## src/rtl/flappy_pkg.sv

```systemverilog
// flappy_pkg: playfield geometry, slot ring constants and edge clipping helpers
package flappy_pkg;
  localparam int NPIPE = 5;
  localparam logic [10:0] LEFT = 11'd155;
  localparam logic [10:0] BG_W = 11'd330;
  localparam logic [10:0] PIPE_W = 11'd52;
  localparam logic [10:0] GAP_H = 11'd120;
  localparam logic [10:0] GAP_MIN = 11'd80;
  localparam logic [10:0] SPACING = 11'd132;
  localparam logic [10:0] SPEED = 11'd2;
  localparam logic [10:0] SPAN = 11'd660;
  localparam logic [10:0] RIGHT = LEFT + BG_W - 11'd1;
  localparam logic [10:0] VIS_MAX = BG_W + PIPE_W - 11'd1;
  localparam logic [10:0] P0 = VIS_MAX + 11'd1;
  localparam logic [10:0] COIN_L = 11'd16;
  localparam logic [10:0] COIN_R = 11'd35;
  localparam logic [10:0] COIN_DY = 11'd50;
  localparam logic [7:0] G_INIT = 8'd80;
  localparam logic [15:0] LFSR_SEED = 16'hACE1;
  function automatic logic [9:0] clip_l(input logic [10:0] x);
    return x < LEFT ? LEFT[9:0] : x[9:0];
  endfunction
  function automatic logic [9:0] clip_r(input logic [10:0] x);
    return x > RIGHT ? RIGHT[9:0] : x[9:0];
  endfunction
endpackage

```

## src/rtl/pipe_scroller_if.sv

```systemverilog
// pipe_scroller_if: frame controls in, per-slot obstacle geometry and strobes out
interface pipe_scroller_if;
  logic frame_tick;
  logic run;
  logic q_Initial;
  logic [9:0] bird_x_l;
  logic [49:0] x_edge_l;
  logic [49:0] x_edge_r;
  logic [49:0] y_edge_top;
  logic [49:0] y_edge_bottom;
  logic [49:0] x_coin_l;
  logic [49:0] x_coin_r;
  logic [49:0] y_coin;
  logic shift_Coin;
  logic pass_pulse;
  modport master (
    output frame_tick, run, q_Initial, bird_x_l,
    input x_edge_l, x_edge_r, y_edge_top, y_edge_bottom, x_coin_l, x_coin_r, y_coin, shift_Coin, pass_pulse
  );
  modport slave (
    input frame_tick, run, q_Initial, bird_x_l,
    output x_edge_l, x_edge_r, y_edge_top, y_edge_bottom, x_coin_l, x_coin_r, y_coin, shift_Coin, pass_pulse
  );
endinterface

```

## src/rtl/pipe_scroller_lfsr16.sv

```systemverilog
// lfsr16: 16-bit Fibonacci LFSR (taps 16,14,13,11) with step enable and seed reload
module lfsr16
  import flappy_pkg::*;
(
  input  logic        clk_vga,
  input  logic        rst_n,
  input  logic        load,
  input  logic        en,
  output logic [15:0] q
);
  always_ff @(posedge clk_vga)
    if (!rst_n || load) q <= LFSR_SEED;
    else if (en) q <= {q[0] ^ q[2] ^ q[3] ^ q[5], q[15:1]};
endmodule

```

## src/rtl/pipe_scroller.sv

```systemverilog
// pipe_scroller: steps five obstacle slots around a 660-px ring once per frame
// and maps each slot onto clipped playfield pipe/coin edges.
module pipe_scroller
  import flappy_pkg::*;
(
  input logic clk_vga,
  input logic rst_n,
  pipe_scroller_if.slave bus
);
  logic [NPIPE-1:0] wrap;
  logic [NPIPE-1:0] pass;
  logic [15:0] lfsr;
  logic [10:0] bird;
  logic step;
  logic clr;
  assign clr = !rst_n || bus.q_Initial;
  assign step = bus.frame_tick && bus.run && !clr;
  assign bird = {1'b0, bus.bird_x_l};
  lfsr16 u_lfsr (
    .clk_vga(clk_vga),
    .rst_n(rst_n),
    .load(bus.q_Initial),
    .en(step && |wrap),
    .q(lfsr)
  );
  for (genvar i = 0; i < NPIPE; i++) begin : g_slot
    logic [10:0] p;
    logic [7:0] g;
    logic [10:0] l;
    logic [10:0] r;
    logic [10:0] yt;
    logic vis;
    assign wrap[i] = p <= SPEED;
    assign vis = |p && p <= VIS_MAX;
    assign l = p + LEFT - PIPE_W;
    assign r = l + PIPE_W - 11'd1;
    assign yt = GAP_MIN + {3'b0, g};
    // a wrapping slot lands off-screen right, so it can never cross the bird
    assign pass[i] = vis && !wrap[i] && r >= bird && r - SPEED < bird;
    assign bus.x_edge_l[10*i +: 10] = vis ? clip_l(l) : 10'd1023;
    assign bus.x_edge_r[10*i +: 10] = vis ? clip_r(r) : 10'd0;
    assign bus.x_coin_l[10*i +: 10] = vis ? clip_l(l + COIN_L) : 10'd1023;
    assign bus.x_coin_r[10*i +: 10] = vis ? clip_r(l + COIN_R) : 10'd0;
    assign bus.y_edge_top[10*i +: 10] = yt[9:0];
    assign bus.y_edge_bottom[10*i +: 10] = 10'(yt + GAP_H);
    assign bus.y_coin[10*i +: 10] = 10'(yt + COIN_DY);
    always_ff @(posedge clk_vga)
      if (clr) begin
        p <= P0 + SPACING * 11'(i);
        g <= G_INIT;
      end else if (step) begin
        p <= wrap[i] ? p - SPEED + SPAN : p - SPEED;
        if (wrap[i]) g <= lfsr[7:0];
      end
  end
  always_ff @(posedge clk_vga)
    if (clr) begin
      bus.shift_Coin <= 1'b0;
      bus.pass_pulse <= 1'b0;
    end else begin
      bus.shift_Coin <= step && |wrap;
      bus.pass_pulse <= step && |pass;
    end
endmodule
```

## src/flat_wrapper.sv

```systemverilog
// flat-port wrapper written by rule: the top's interface ports become plain ports
module pipe_scroller_flat import flappy_pkg::*;
  (clk_vga, rst_n, bus_frame_tick, bus_run, bus_q_Initial, bus_bird_x_l, bus_x_edge_l, bus_x_edge_r, bus_y_edge_top, bus_y_edge_bottom, bus_x_coin_l, bus_x_coin_r, bus_y_coin, bus_shift_Coin, bus_pass_pulse);
  pipe_scroller_if bus_i ();
  input logic clk_vga;
  input logic rst_n;
  input wire logic [$bits(bus_i.frame_tick)-1:0] bus_frame_tick;
  input wire logic [$bits(bus_i.run)-1:0] bus_run;
  input wire logic [$bits(bus_i.q_Initial)-1:0] bus_q_Initial;
  input wire logic [$bits(bus_i.bird_x_l)-1:0] bus_bird_x_l;
  output wire logic [$bits(bus_i.x_edge_l)-1:0] bus_x_edge_l;
  output wire logic [$bits(bus_i.x_edge_r)-1:0] bus_x_edge_r;
  output wire logic [$bits(bus_i.y_edge_top)-1:0] bus_y_edge_top;
  output wire logic [$bits(bus_i.y_edge_bottom)-1:0] bus_y_edge_bottom;
  output wire logic [$bits(bus_i.x_coin_l)-1:0] bus_x_coin_l;
  output wire logic [$bits(bus_i.x_coin_r)-1:0] bus_x_coin_r;
  output wire logic [$bits(bus_i.y_coin)-1:0] bus_y_coin;
  output wire logic [$bits(bus_i.shift_Coin)-1:0] bus_shift_Coin;
  output wire logic [$bits(bus_i.pass_pulse)-1:0] bus_pass_pulse;
  assign bus_i.frame_tick = bus_frame_tick;
  assign bus_i.run = bus_run;
  assign bus_i.q_Initial = bus_q_Initial;
  assign bus_i.bird_x_l = bus_bird_x_l;
  assign bus_x_edge_l = bus_i.x_edge_l;
  assign bus_x_edge_r = bus_i.x_edge_r;
  assign bus_y_edge_top = bus_i.y_edge_top;
  assign bus_y_edge_bottom = bus_i.y_edge_bottom;
  assign bus_x_coin_l = bus_i.x_coin_l;
  assign bus_x_coin_r = bus_i.x_coin_r;
  assign bus_y_coin = bus_i.y_coin;
  assign bus_shift_Coin = bus_i.shift_Coin;
  assign bus_pass_pulse = bus_i.pass_pulse;
  pipe_scroller u_core (.clk_vga(clk_vga), .rst_n(rst_n), .bus(bus_i));
endmodule
```

## config.mk

```make
export PLATFORM = ihp-sg13g2
export DESIGN_NAME = pipe_scroller_flat
export DESIGN_NICKNAME = d
export VERILOG_FILES = /design/src/rtl/flappy_pkg.sv /design/src/rtl/pipe_scroller_if.sv /design/src/rtl/pipe_scroller_lfsr16.sv /design/src/rtl/pipe_scroller.sv /design/src/flat_wrapper.sv
export SDC_FILE = /design/constraint.sdc
export NUM_CORES = 1
export LEC_CHECK = 0
export BUFFER_PORTS_ARGS = -buffer_cell sg13g2_buf_2
export CORE_ASPECT_RATIO = 1.75
export CORE_MARGIN = 20
export CORE_UTILIZATION = 50
export CTS_BUF_LIST = sg13g2_buf_8
export CTS_CLUSTER_SIZE = 7
export DETAILED_ROUTE_END_ITERATION = 8
export PLACE_DENSITY = 0.73
export RECOVER_POWER = 100
export SYNTH_ARGS = -nofsm -noshare
export SYNTH_HDL_FRONTEND = slang
export SYNTH_SLANG_ARGS = --single-unit
export TNS_END_PERCENT = 100
```

## constraint.sdc

```tcl
create_clock -name clk_vga -period 2 [get_ports clk_vga]
set_input_delay 0.1 -clock clk_vga [delete_from_list [all_inputs] [get_ports clk_vga]]
set_output_delay 0.1 -clock clk_vga [all_outputs]
set_load 0.005 [all_outputs]
```

==> results.yml, run 1 <==
run_status:
  status: "complete, but fails checks"
  violations: "fanout limit"
routing:
  via_per_inst: 6.31
  first_pass_iters: 5
  wl_um: 69200
  routedWlPerCell_um: 27.6
  ant_nets: 0
  first_iter_violations: 1334
  drc_errors: 0
  vias: 15841
cts:
  cts_buffers: 17
  root_buffer: "buf_8"
  clock_latency_ns: 0.24
  ctsHtreeMaxLevel: 4
  cts_tree: "done"
  clk_pin_slew_ns: 0.03
  clockBufferDepth: 2
  cts_sinks: 108
place:
  placedCellCount: 2476
  globalplace.congestion: 0.614
  pre_cts_ws_ns: 0.0714
  numPortBuffers: 321
  dpl.hpwl_um: 58200
  postPlaceCellArea_sq_um: 26800
synthesis:
  synth_xor_xnor_area_share_pct: 10.5
  syn_area_per_cell_sq_um: 11.2
  syn-instance-count: 2161
  yosys.area_share.simple_pct: 30.6
  syn_area_sq_um: 24300
  yosys_warnings: 1
  synth.area.mux_share_pct: 0.524
  synth.distinct_cells: 38
  synth_comb_area_leader: "simple AND/OR/NAND/NOR gates"
  ys_seq_area_share_pct: 21.8
  yosys_register_bits: 108
  synth_compound_area_share_pct: 21.2
die:
  pin_count: 367
  die-area_sq_um: 68400
  rows: 76
  die_x_um: 207
  core_area_sq_um: 47700
  initial_utilization_pct: 50.9
  n_tap_cell: 0
  die_h_um: 331
sta:
  setup_ws_ns: 0.125
  max_freq_ghz: 0.533
  drv_slew: 0
  max_slew_margin_pct: 86.6
  fin_tns_setup_ns: 0
  fin_crit_sh_pct: 93.7
  drv_fanout: 1
  finalSetupViolations: 0
  fin_crit_ns: 1.87
  worst_clock_skew_ns: 0.00673
  tightest_slew_ns: 0.337
  hold_viol: 0
final_layout:
  area_growth_pct: 12.2
  nets: 2523
  final_area_sq_um: 27200
  fillers: 2937
  diodes: 0
  stdcell_count: 2510
  drive_gt1_share_pct: 11.4
setup_path:
  r2r_cells: 11
  critical_path_class: "flip-flop to flip-flop"
  startpoint_type: "flip-flop"
  critical_path_required_ns: 2.11
  arrival_ns: 1.99
  crit_fanout: 8
  end_kind: "flip-flop"
power:
  p_leak_nw: 1360
  peakVddDrop_uv: 6600
  power_density_nw_per_um2: 162
grt:
  grtUsageTotal_pct: 12.9
  grt_pass1_wl_um: 102000
  grt_antenna_before_repair: 0
  grt_overflow_total: 0
  grt_start_max_net_pins: 17
  first_global_vias: 14368
min_path:
  min_path_type: "input port to flip-flop"
  holdPathStages: 3
job:
  cap_violations: 0
-- final cells by class --
| cell class | count | area [sq um] | area share, % |
|---|---|---|---|
| Multi-Input combinational cell | 1571 | 15400 | 56.4 |
| Sequential cell | 108 | 5300 | 19.5 |
| Timing Repair Buffer | 568 | 4540 | 16.7 |
| Tie cell | 153 | 1110 | 4.08 |
| Inverter | 89 | 499 | 1.83 |
| Clock buffer | 17 | 401 | 1.47 |
| Clock inverter | 4 | 21.8 | 0.0800 |
-- cell families (layout without fill, tap and decap cells) --
logic type                after synthesis  in the layout
AOI/OAI and AO/OA                     519            519
xor gates and xnor gates              175            175
buffers and inverters                 480            678
DFF                                   108            108
muxes                                   7              7
other                                   2            153
and+or+nand+nor                       870            870
-- worst max-delay path, stage by stage (launching register included) --
cell,delay (ns)
dfrbpq_1,0.23
buf_2,0.14
or2_1,0.16
a21oi_1,0.18
xnor2_1,0.19
o21ai_1,0.08
nand3_1,0.06
o21ai_1,0.06
a221oi_1,0.13
a221oi_1,0.15
nor4_2,0.24
nand3b_1,0.11
-- worst paths after layout --
| check | startpoint | to | slack [ns] |
|---|---|---|---|
| worst max-delay path | u_core.g_slot[1].p[4] | u_core.bus.pass_pulse | 0.13 |
| worst min-delay path | bus_q_Initial | u_core.g_slot[4].p[1] | 0.14 |
| worst max register to register | u_core.g_slot[1].p[4] | u_core.bus.pass_pulse | 0.13 |
| worst min register to register | u_core.u_lfsr.q[8] | u_core.u_lfsr.q[8] | 0.30 |
-- placed cells by master, fill, tap and decap left out, types with 5 or more instances in the layout --
master / count
inv_2: 5
a22oi_1: 32
nor3_1: 69
o21ai_1: 223
nor4_1: 16
nand2_2: 12
nand4_1: 26
mux2_1: 6
a221oi_1: 38
a21o_1: 47
nand2_1: 222
and3_1: 10
and2_1: 53
inv_1: 87
nand2b_1: 42
nand3_1: 95
dfrbpq_1: 101
and4_1: 6
xor2_1: 38
buf_2: 213
or3_1: 9
xnor2_1: 137
tiehi: 118
buf_8: 17
buf_1: 351
nor2_2: 13
or4_1: 8
nor2b_1: 30
dfrbpq_2: 7
tielo: 35
nand3b_1: 13
a21oi_1: 177
nor2_1: 196
or2_1: 39
-- power by group --
part	switching, W	internal [W]
clock network	0.000545	0.000627
registers	0.00000577	0.00281
logic	0.000297	0.000131
total	0.000848	0.00357
-- flip-flops by register name, summed over array words and instances (netlist names) --
name and count:
u_core.bus.pass_pulse 1, u_core.g_slot.g 40, u_core.g_slot.p 50, u_core.u_lfsr.q 16, u_core.bus.shift_Coin 1
-- routing by layer --
| metal | up-vias | global-route usage, % | routed length (um) |
|---|---|---|---|
| Metal1 | 7668 | - | - |
| Metal2 | 7259 | 34.8 | 35500 |
| Metal3 | 908 | 16.9 | 26400 |
| Metal4 | 6 | 1.84 | 7330 |
| Metal5 | - | 0 | 5 |
-- synth_stat cells --
library cell / n / area [sq um]
buf_1: 298 / 2160
nand2_1: 230 / 1670
o21ai_1: 223 / 2020
nor2_1: 207 / 1500
a21oi_1: 179 / 1620
xnor2_1: 137 / 1990
dfrbpq_1: 108 / 5290
nand3_1: 95 / 862
inv_1: 85 / 463
buf_2: 72 / 653
nor3_1: 71 / 644
and2_1: 55 / 499
a21o_1: 47 / 597
nand2b_1: 43 / 390
or2_1: 39 / 354
a221oi_1: 38 / 552
xor2_1: 38 / 552
a22oi_1: 32 / 347
nor2b_1: 31 / 281
nand4_1: 26 / 283
nor4_1: 16 / 174
buf_4: 15 / 218
nand3b_1: 13 / 165
and3_1: 10 / 127
or3_1: 9 / 114
or4_1: 8 / 116
mux2_1: 7 / 127
and4_1: 6 / 87.1
buf_8: 4 / 94.3
nand2_2: 4 / 43.5
nor4_2: 4 / 87.1
inv_2: 3 / 21.8
buf_16: 2 / 90.7
nor2_2: 2 / 21.8
and2_2: 1 / 10.9
inv_4: 1 / 10.9
tiehi: 1 / 7.26
tielo: 1 / 7.26
-- per-stage QoR --
| step | hold WS, ns | power, W | utilization, % |
|---|---|---|---|
| finish | 0.143 | 0.00442 | 57.1 |
| global route | 0.123 | 0.00457 | 57.1 |
| CTS | 0.120 | 0.00443 | 57.1 |
| detailed placement | 0.293 | 0.00325 | 56.1 |
| global placement | 0.280 | 0.00325 | 56.1 |
| floorplan | 0.255 | 0.00316 | - |
-- timing repair --
action	CTS	global route
setup buffers	0	13
gates resized for setup	5	46
endpoints found under the hold margin	0	0
endpoints found under the setup margin	8	95
hold buffers	0	0
pin swaps	0	11
(Power assumes the default switching activity.)
==> run 2: changes to the inputs <==
Settings changed: REMOVE_ABC_BUFFERS set to 1.
==> run 2 against run 1 <==
The run still ends with fanout limit unresolved. Utilization grew 0.40 points. Non-clock buffer count grew 19. Design area grew 0.69%. Critical path depth is the same. Sequential power is essentially flat. Register-to-register slack lost 0.04 ns. Die area is the same. Combinational power shrank 0.9%. Clock power is essentially flat. Total power grew 0.56%. Hold slack gained 0.15 ns.
==> results.yml, run 2 (synthesis results as in run 1) <==
run_status:
  status: "complete, but fails checks"
  violations: "fanout limit"
die:
  die-area_sq_um: 68400
  core_area_sq_um: 47700
  n_tap_cell: 0
  pin_count: 367
  initial_utilization_pct: 50.9
  die_x_um: 207
  die_h_um: 331
  rows: 76
place:
  dpl.hpwl_um: 58700
  globalplace.congestion: 0.623
  pre_cts_ws_ns: -0.0686
  numPortBuffers: 321
sta:
  max_freq_ghz: 0.521
  hold_ws_ns: 0.296
  fin_crit_ns: 1.92
  setup_ws_ns: 0.0807
  fin_crit_sh_pct: 96.0
  hold_viol: 0
  worst_clock_skew_ns: 0.00673
  drv_fanout: 1
  drv_slew: 0
  fin_tns_setup_ns: 0
  max_slew_margin_pct: 84.8
  tightest_slew_ns: 0.382
  finalSetupViolations: 0
  rsz0062_at_grt: "true"
setup_path:
  arrival_ns: 2.03
  critical_path_class: "flip-flop to flip-flop"
  critical_path_required_ns: 2.12
  crit_fanout: 8
  startpoint_type: "flip-flop"
  r2r_cells: 11
  end_kind: "flip-flop"
grt:
  grt_overflow_total: 0
  busiest_layer: "Metal2"
  grt_antenna_before_repair: 0
  metal2_usage_pct: 34.6
  grt_pass1_wl_um: 103000
  grt_start_max_net_pins: 17
  first_global_vias: 14450
  grtUsageTotal_pct: 13.0
  grt_util_metal4_pct: 0.998
  metal3_usage_pct: 18.0
cts:
  ctsHtreeMaxLevel: 4
  cts_buffers: 17
  clockBufferDepth: 2
  cts_tree: "done"
  clock_latency_ns: 0.24
  root_buffer: "buf_8"
  cts_sinks: 108
  clk_pin_slew_ns: 0.04
min_path:
  min_path_type: "flip-flop to flip-flop"
  holdPathStages: 2
final_layout:
  layout_common_cells: "buf_1 (363), nand2_1 (226), o21ai_1 (223)"
  largest-register: "u_core.g_slot.p"
  largest_reg_flops: 50
  layout_commonest_cell: "buf_1"
  drive_gt1_share_pct: 11.7
  largestRegisters: "u_core.g_slot.p x50, u_core.g_slot.g x40, u_core.u_lfsr.q x16"
  nets: 2542
  diodes: 0
  area_growth_pct: 13.0
power:
  p_leak_nw: 1350
  peakVddDrop_uv: 8960
  power_density_nw_per_um2: 162
routing:
  metal3_length_um: 28800
  drc_errors: 0
  metal4WireLength_um: 6380
  routedWlPerCell_um: 27.6
  ant_nets: 0
  wl_um: 69800
  vias: 16041
  via_per_inst: 6.34
  first_pass_iters: 5
  wl_metal2_um: 34600
  first_iter_violations: 1182
job:
  cap_violations: 0
## run 2: cell types whose count changed in the layout (fill, tap and decap cells not counted), sizes merged
cell  before  now
buf      585  604
## run 2: power by group
part           switching, W  total [W]  internal [W]
combinational      0.000292   0.000425      0.000133
sequential       0.00000634    0.00282       0.00281
clock              0.000572    0.00120      0.000627
## run 2: path summary, 6_finish.rpt
| kind | from | end | slack [ns] |
|---|---|---|---|
| worst max-delay path | u_core.g_slot[2].p[3] | u_core.bus.pass_pulse | 0.08 |
| worst min-delay path | u_core.u_lfsr.q[9] | u_core.u_lfsr.q[9] | 0.30 |
| worst max register to register | u_core.g_slot[2].p[3] | u_core.bus.pass_pulse | 0.08 |
| worst min register to register | u_core.u_lfsr.q[9] | u_core.u_lfsr.q[9] | 0.30 |
## run 2: layout make-up
| class | count | area [sq um] |
|---|---|---|
| clock inverter | 4 | 21.8 |
| clock buffer | 17 | 401 |
| tie | 153 | 1110 |
| inverter | 89 | 499 |
| multi-input combinational | 1571 | 15400 |
| timing repair buffer | 587 | 4720 |
| sequential | 108 | 5310 |
| fill | 2961 | 20300 |
## run 2: critical path, cell delays in order, from the launching register on
cell      delay, ns
dfrbpq_1       0.27
buf_2          0.15
o21ai_1        0.07
or2_1          0.12
o21ai_1        0.12
nand4_1        0.16
or4_1          0.23
nand4_1        0.05
a221oi_1       0.09
a21o_1         0.13
a221oi_1       0.27
nand3b_1       0.14
## run 2: per-layer routing
layer   vias to the layer above  part of all wire [%]
Metal1                     7689                     -
Metal2                     7491                    50
Metal3                      857                    41
Metal4                        4                   9.1
Metal5                        -                0.0029
## run 2: timing repair
item / 4_1_cts / 5_1_grt
setup endpoints to repair: 4 / 111
resized for setup: 5 / 50
hold buffers: 0 / 0
setup buffers: 0 / 16
endpoints found under the hold margin: 0 / 0
pin swaps: 1 / 16
## run 2: stage by stage
stage | total power, W | cell area, sq um | utilization, % | std cells
after floorplan | 0.00307 | 22100 | - | 1921
after global placement | 0.00324 | 26900 | 56.4 | 2492
after detailed placement | 0.00325 | 26900 | 56.4 | 2492
after CTS | 0.00444 | 27400 | 57.3 | 2513
after global routing | 0.00458 | 27400 | 57.5 | 2529
final | 0.00444 | 27400 | 57.5 | 2529
==> run 3: changes to the inputs <==
Settings changed: PLACE_DENSITY 0.73 to 0.86.
==> run 3 against run 2 <==
The run still ends with fanout limit unresolved. Utilization shrank 1.1 points. Via count grew 1.2%. Die area is the same. Total power shrank 0.31%. Maximum frequency grew 0.97%. Sequential cell count is the same. Global-route usage shrank 0.32 points. Clock power is essentially flat. Largest power group unchanged.
==> results.yml, run 3 (synthesis results as in run 1) <==
sta:
  tightest_slew_ns: 0.387
  fin_crit_sh_pct: 95.0
  worst_clock_skew_ns: 0.00927
  drv_fanout: 1
  max_slew_margin_pct: 84.6
  drv_slew: 0
  hold_viol: 0
  fin_tns_setup_ns: 0
  fin_crit_ns: 1.90
  hold_ws_ns: 0.259
  finalSetupViolations: 0
  max_freq_ghz: 0.526
setup_path:
  crit_fanout: 7
  crit_path_max_incr_delay_ns: 0.27
  slowest_stage: "a221oi_1"
  critical_path_class: "flip-flop to flip-flop"
  startpoint_type: "flip-flop"
  critical_path_required_ns: 2.11
  end_kind: "flip-flop"
  path_cells: "a221oi_1, buf_1, o21ai_1, nand4_1, a221oi_1, a21o_1, nand3_1, and4_1, nor4_2, nand3b_1"
  arrival_ns: 2.01
  cpMostUsedCell: "a221oi_1"
final_layout:
  diodes: 0
  largest-register: "u_core.g_slot.p"
  final_area_sq_um: 26900
  final_util_pct: 56.4
  layout_common_cells: "buf_1 (502), nand2_1 (225), o21ai_1 (223)"
  drive_gt1_share_pct: 5.06
  regArea_sq_um: 5310
  fillers: 2935
  layout_commonest_cell: "buf_1"
  area_growth_pct: 10.9
  largest_reg_flops: 50
  nets: 2523
  largestRegisters: "u_core.g_slot.p x50, u_core.g_slot.g x40, u_core.u_lfsr.q x16"
  multi_input_comb_area_sq_um: 15300
grt:
  grt_antenna_before_repair: 0
  grt_overflow_total: 0
  grt_pass1_wl_um: 102000
  first_global_vias: 14452
  busiest_layer: "Metal2"
  grt_start_max_net_pins: 17
  metal2_usage_pct: 33.4
  grt_util_metal4_pct: 1.95
  grtUsageTotal_pct: 12.7
  metal3_usage_pct: 17.1
cts:
  clk_pin_slew_ns: 0.04
  ctsHtreeMaxLevel: 4
  cts_buffers: 17
  clock_latency_ns: 0.24
  root_buffer: "buf_8"
  cts_sinks: 108
  hold_buffers: 0
  cts_tree: "done"
  clockBufferDepth: 2
routing:
  via_per_inst: 6.47
  metal4WireLength_um: 8080
  routedWlPerCell_um: 27.2
  wl_um: 68300
  drc_errors: 0
  metal3_length_um: 27100
  ant_nets: 0
  first_pass_iters: 5
  vias: 16241
  first_iter_violations: 1427
  wl_metal2_um: 33000
die:
  n_tap_cell: 0
  die-area_sq_um: 68400
  rows: 76
  pin_count: 367
  initial_utilization_pct: 50.9
  die_x_um: 207
  die_h_um: 331
  core_area_sq_um: 47700
place:
  postPlaceCellArea_sq_um: 26800
  dpl.hpwl_um: 57300
  globalplace.congestion: 0.627
  numPortBuffers: 321
run_status:
  violations: "fanout limit"
  status: "complete, but fails checks"
power:
  comb_power_share_pct: 9.5
  p_switching_w: 0.000862
  power_density_nw_per_um2: 165
  power.total_w: 0.00443
  p_leak_nw: 1380
  switching_share_pct: 19.5
  p_clk_share_pct: 26.8
  peakVddDrop_uv: 11400
  seqPwrFrac_pct: 63.6
  p_int_w: 0.00357
job:
  cap_violations: 0
min_path:
  min_path_type: "input port to flip-flop"
[run 3: cell types whose count changed in the layout (fill, tap and decap cells not counted), moves of 2 or more]
cell	change
buf_2	-153
buf_1	+139
nor2_1	+5
nor2_2	-5
buf_4	-3
buf_8	-2
inv_1	-2
inv_2	+2
nand2b_1	+2
nand2b_2	-2
nor3_1	+2
nor3_2	-2
[run 3: worst max-delay path, delay by kind of cell, from the launching register on]
kind,cells,cell delay (ns)
flip-flops,1,0.24
AND/OR/NAND/NOR,5,0.65
AO/OA/AOI/OAI,4,0.76
buffers and inverters,1,0.12
[run 3: per-layer routing]
layer   share of wire, %  up-vias
Metal4                12       20
Metal5              0.18        -
Metal3                40     1066
Metal1                 -     7664
Metal2                48     7491
[run 3: area by class of cell]
class | count | share of cell area (%)
Sequential cell | 108 | 19.7
Tie cell | 153 | 4.13
Clock buffer | 17 | 1.49
Inverter | 89 | 1.87
Clock inverter | 4 | 0.0809
Timing Repair Buffer | 568 | 15.8
Multi-Input combinational cell | 1571 | 56.9
[run 3: power by group through the flow]
stage / clock [W] / sequential [W] / combinational (W)
4_1_cts: 0.00121 / 0.00281 / 0.000404
2_1_floorplan: 0 / 0.00285 / 0.000223
3_3_place_gp: 0 / 0.00284 / 0.000391
5_1_grt: 0.00128 / 0.00281 / 0.000466
3_5_place_dp: 0 / 0.00284 / 0.000401
6_report: 0.00119 / 0.00282 / 0.000423
[run 3: per-stage QoR]
step | std cells | worst slack, ns
after floorplan | 1921 | -0.289
after global placement | 2472 | 0.116
after detailed placement | 2472 | 0.0911
after CTS | 2493 | 0.0106
after global routing | 2510 | -0.0166
final | 2510 | 0.0991
[run 3: what timing repair did]
item	in CTS	in global routing
setup endpoints to repair	7	90
resized for setup	4	32
setup buffers	0	17
pin swaps	0	12
[run 3: worst paths after layout]
kind	cells after the start	slack, ns	from	endpoint
worst max-delay path	10	0.1	u_core.g_slot[0].p[2]	u_core.bus.pass_pulse
worst min-delay path	4	0.26	bus_bird_x_l[8]	u_core.bus.pass_pulse
worst max register to register	10	0.1	u_core.g_slot[0].p[2]	u_core.bus.pass_pulse
worst min register to register	2	0.30	u_core.u_lfsr.q[14]	u_core.u_lfsr.q[13]
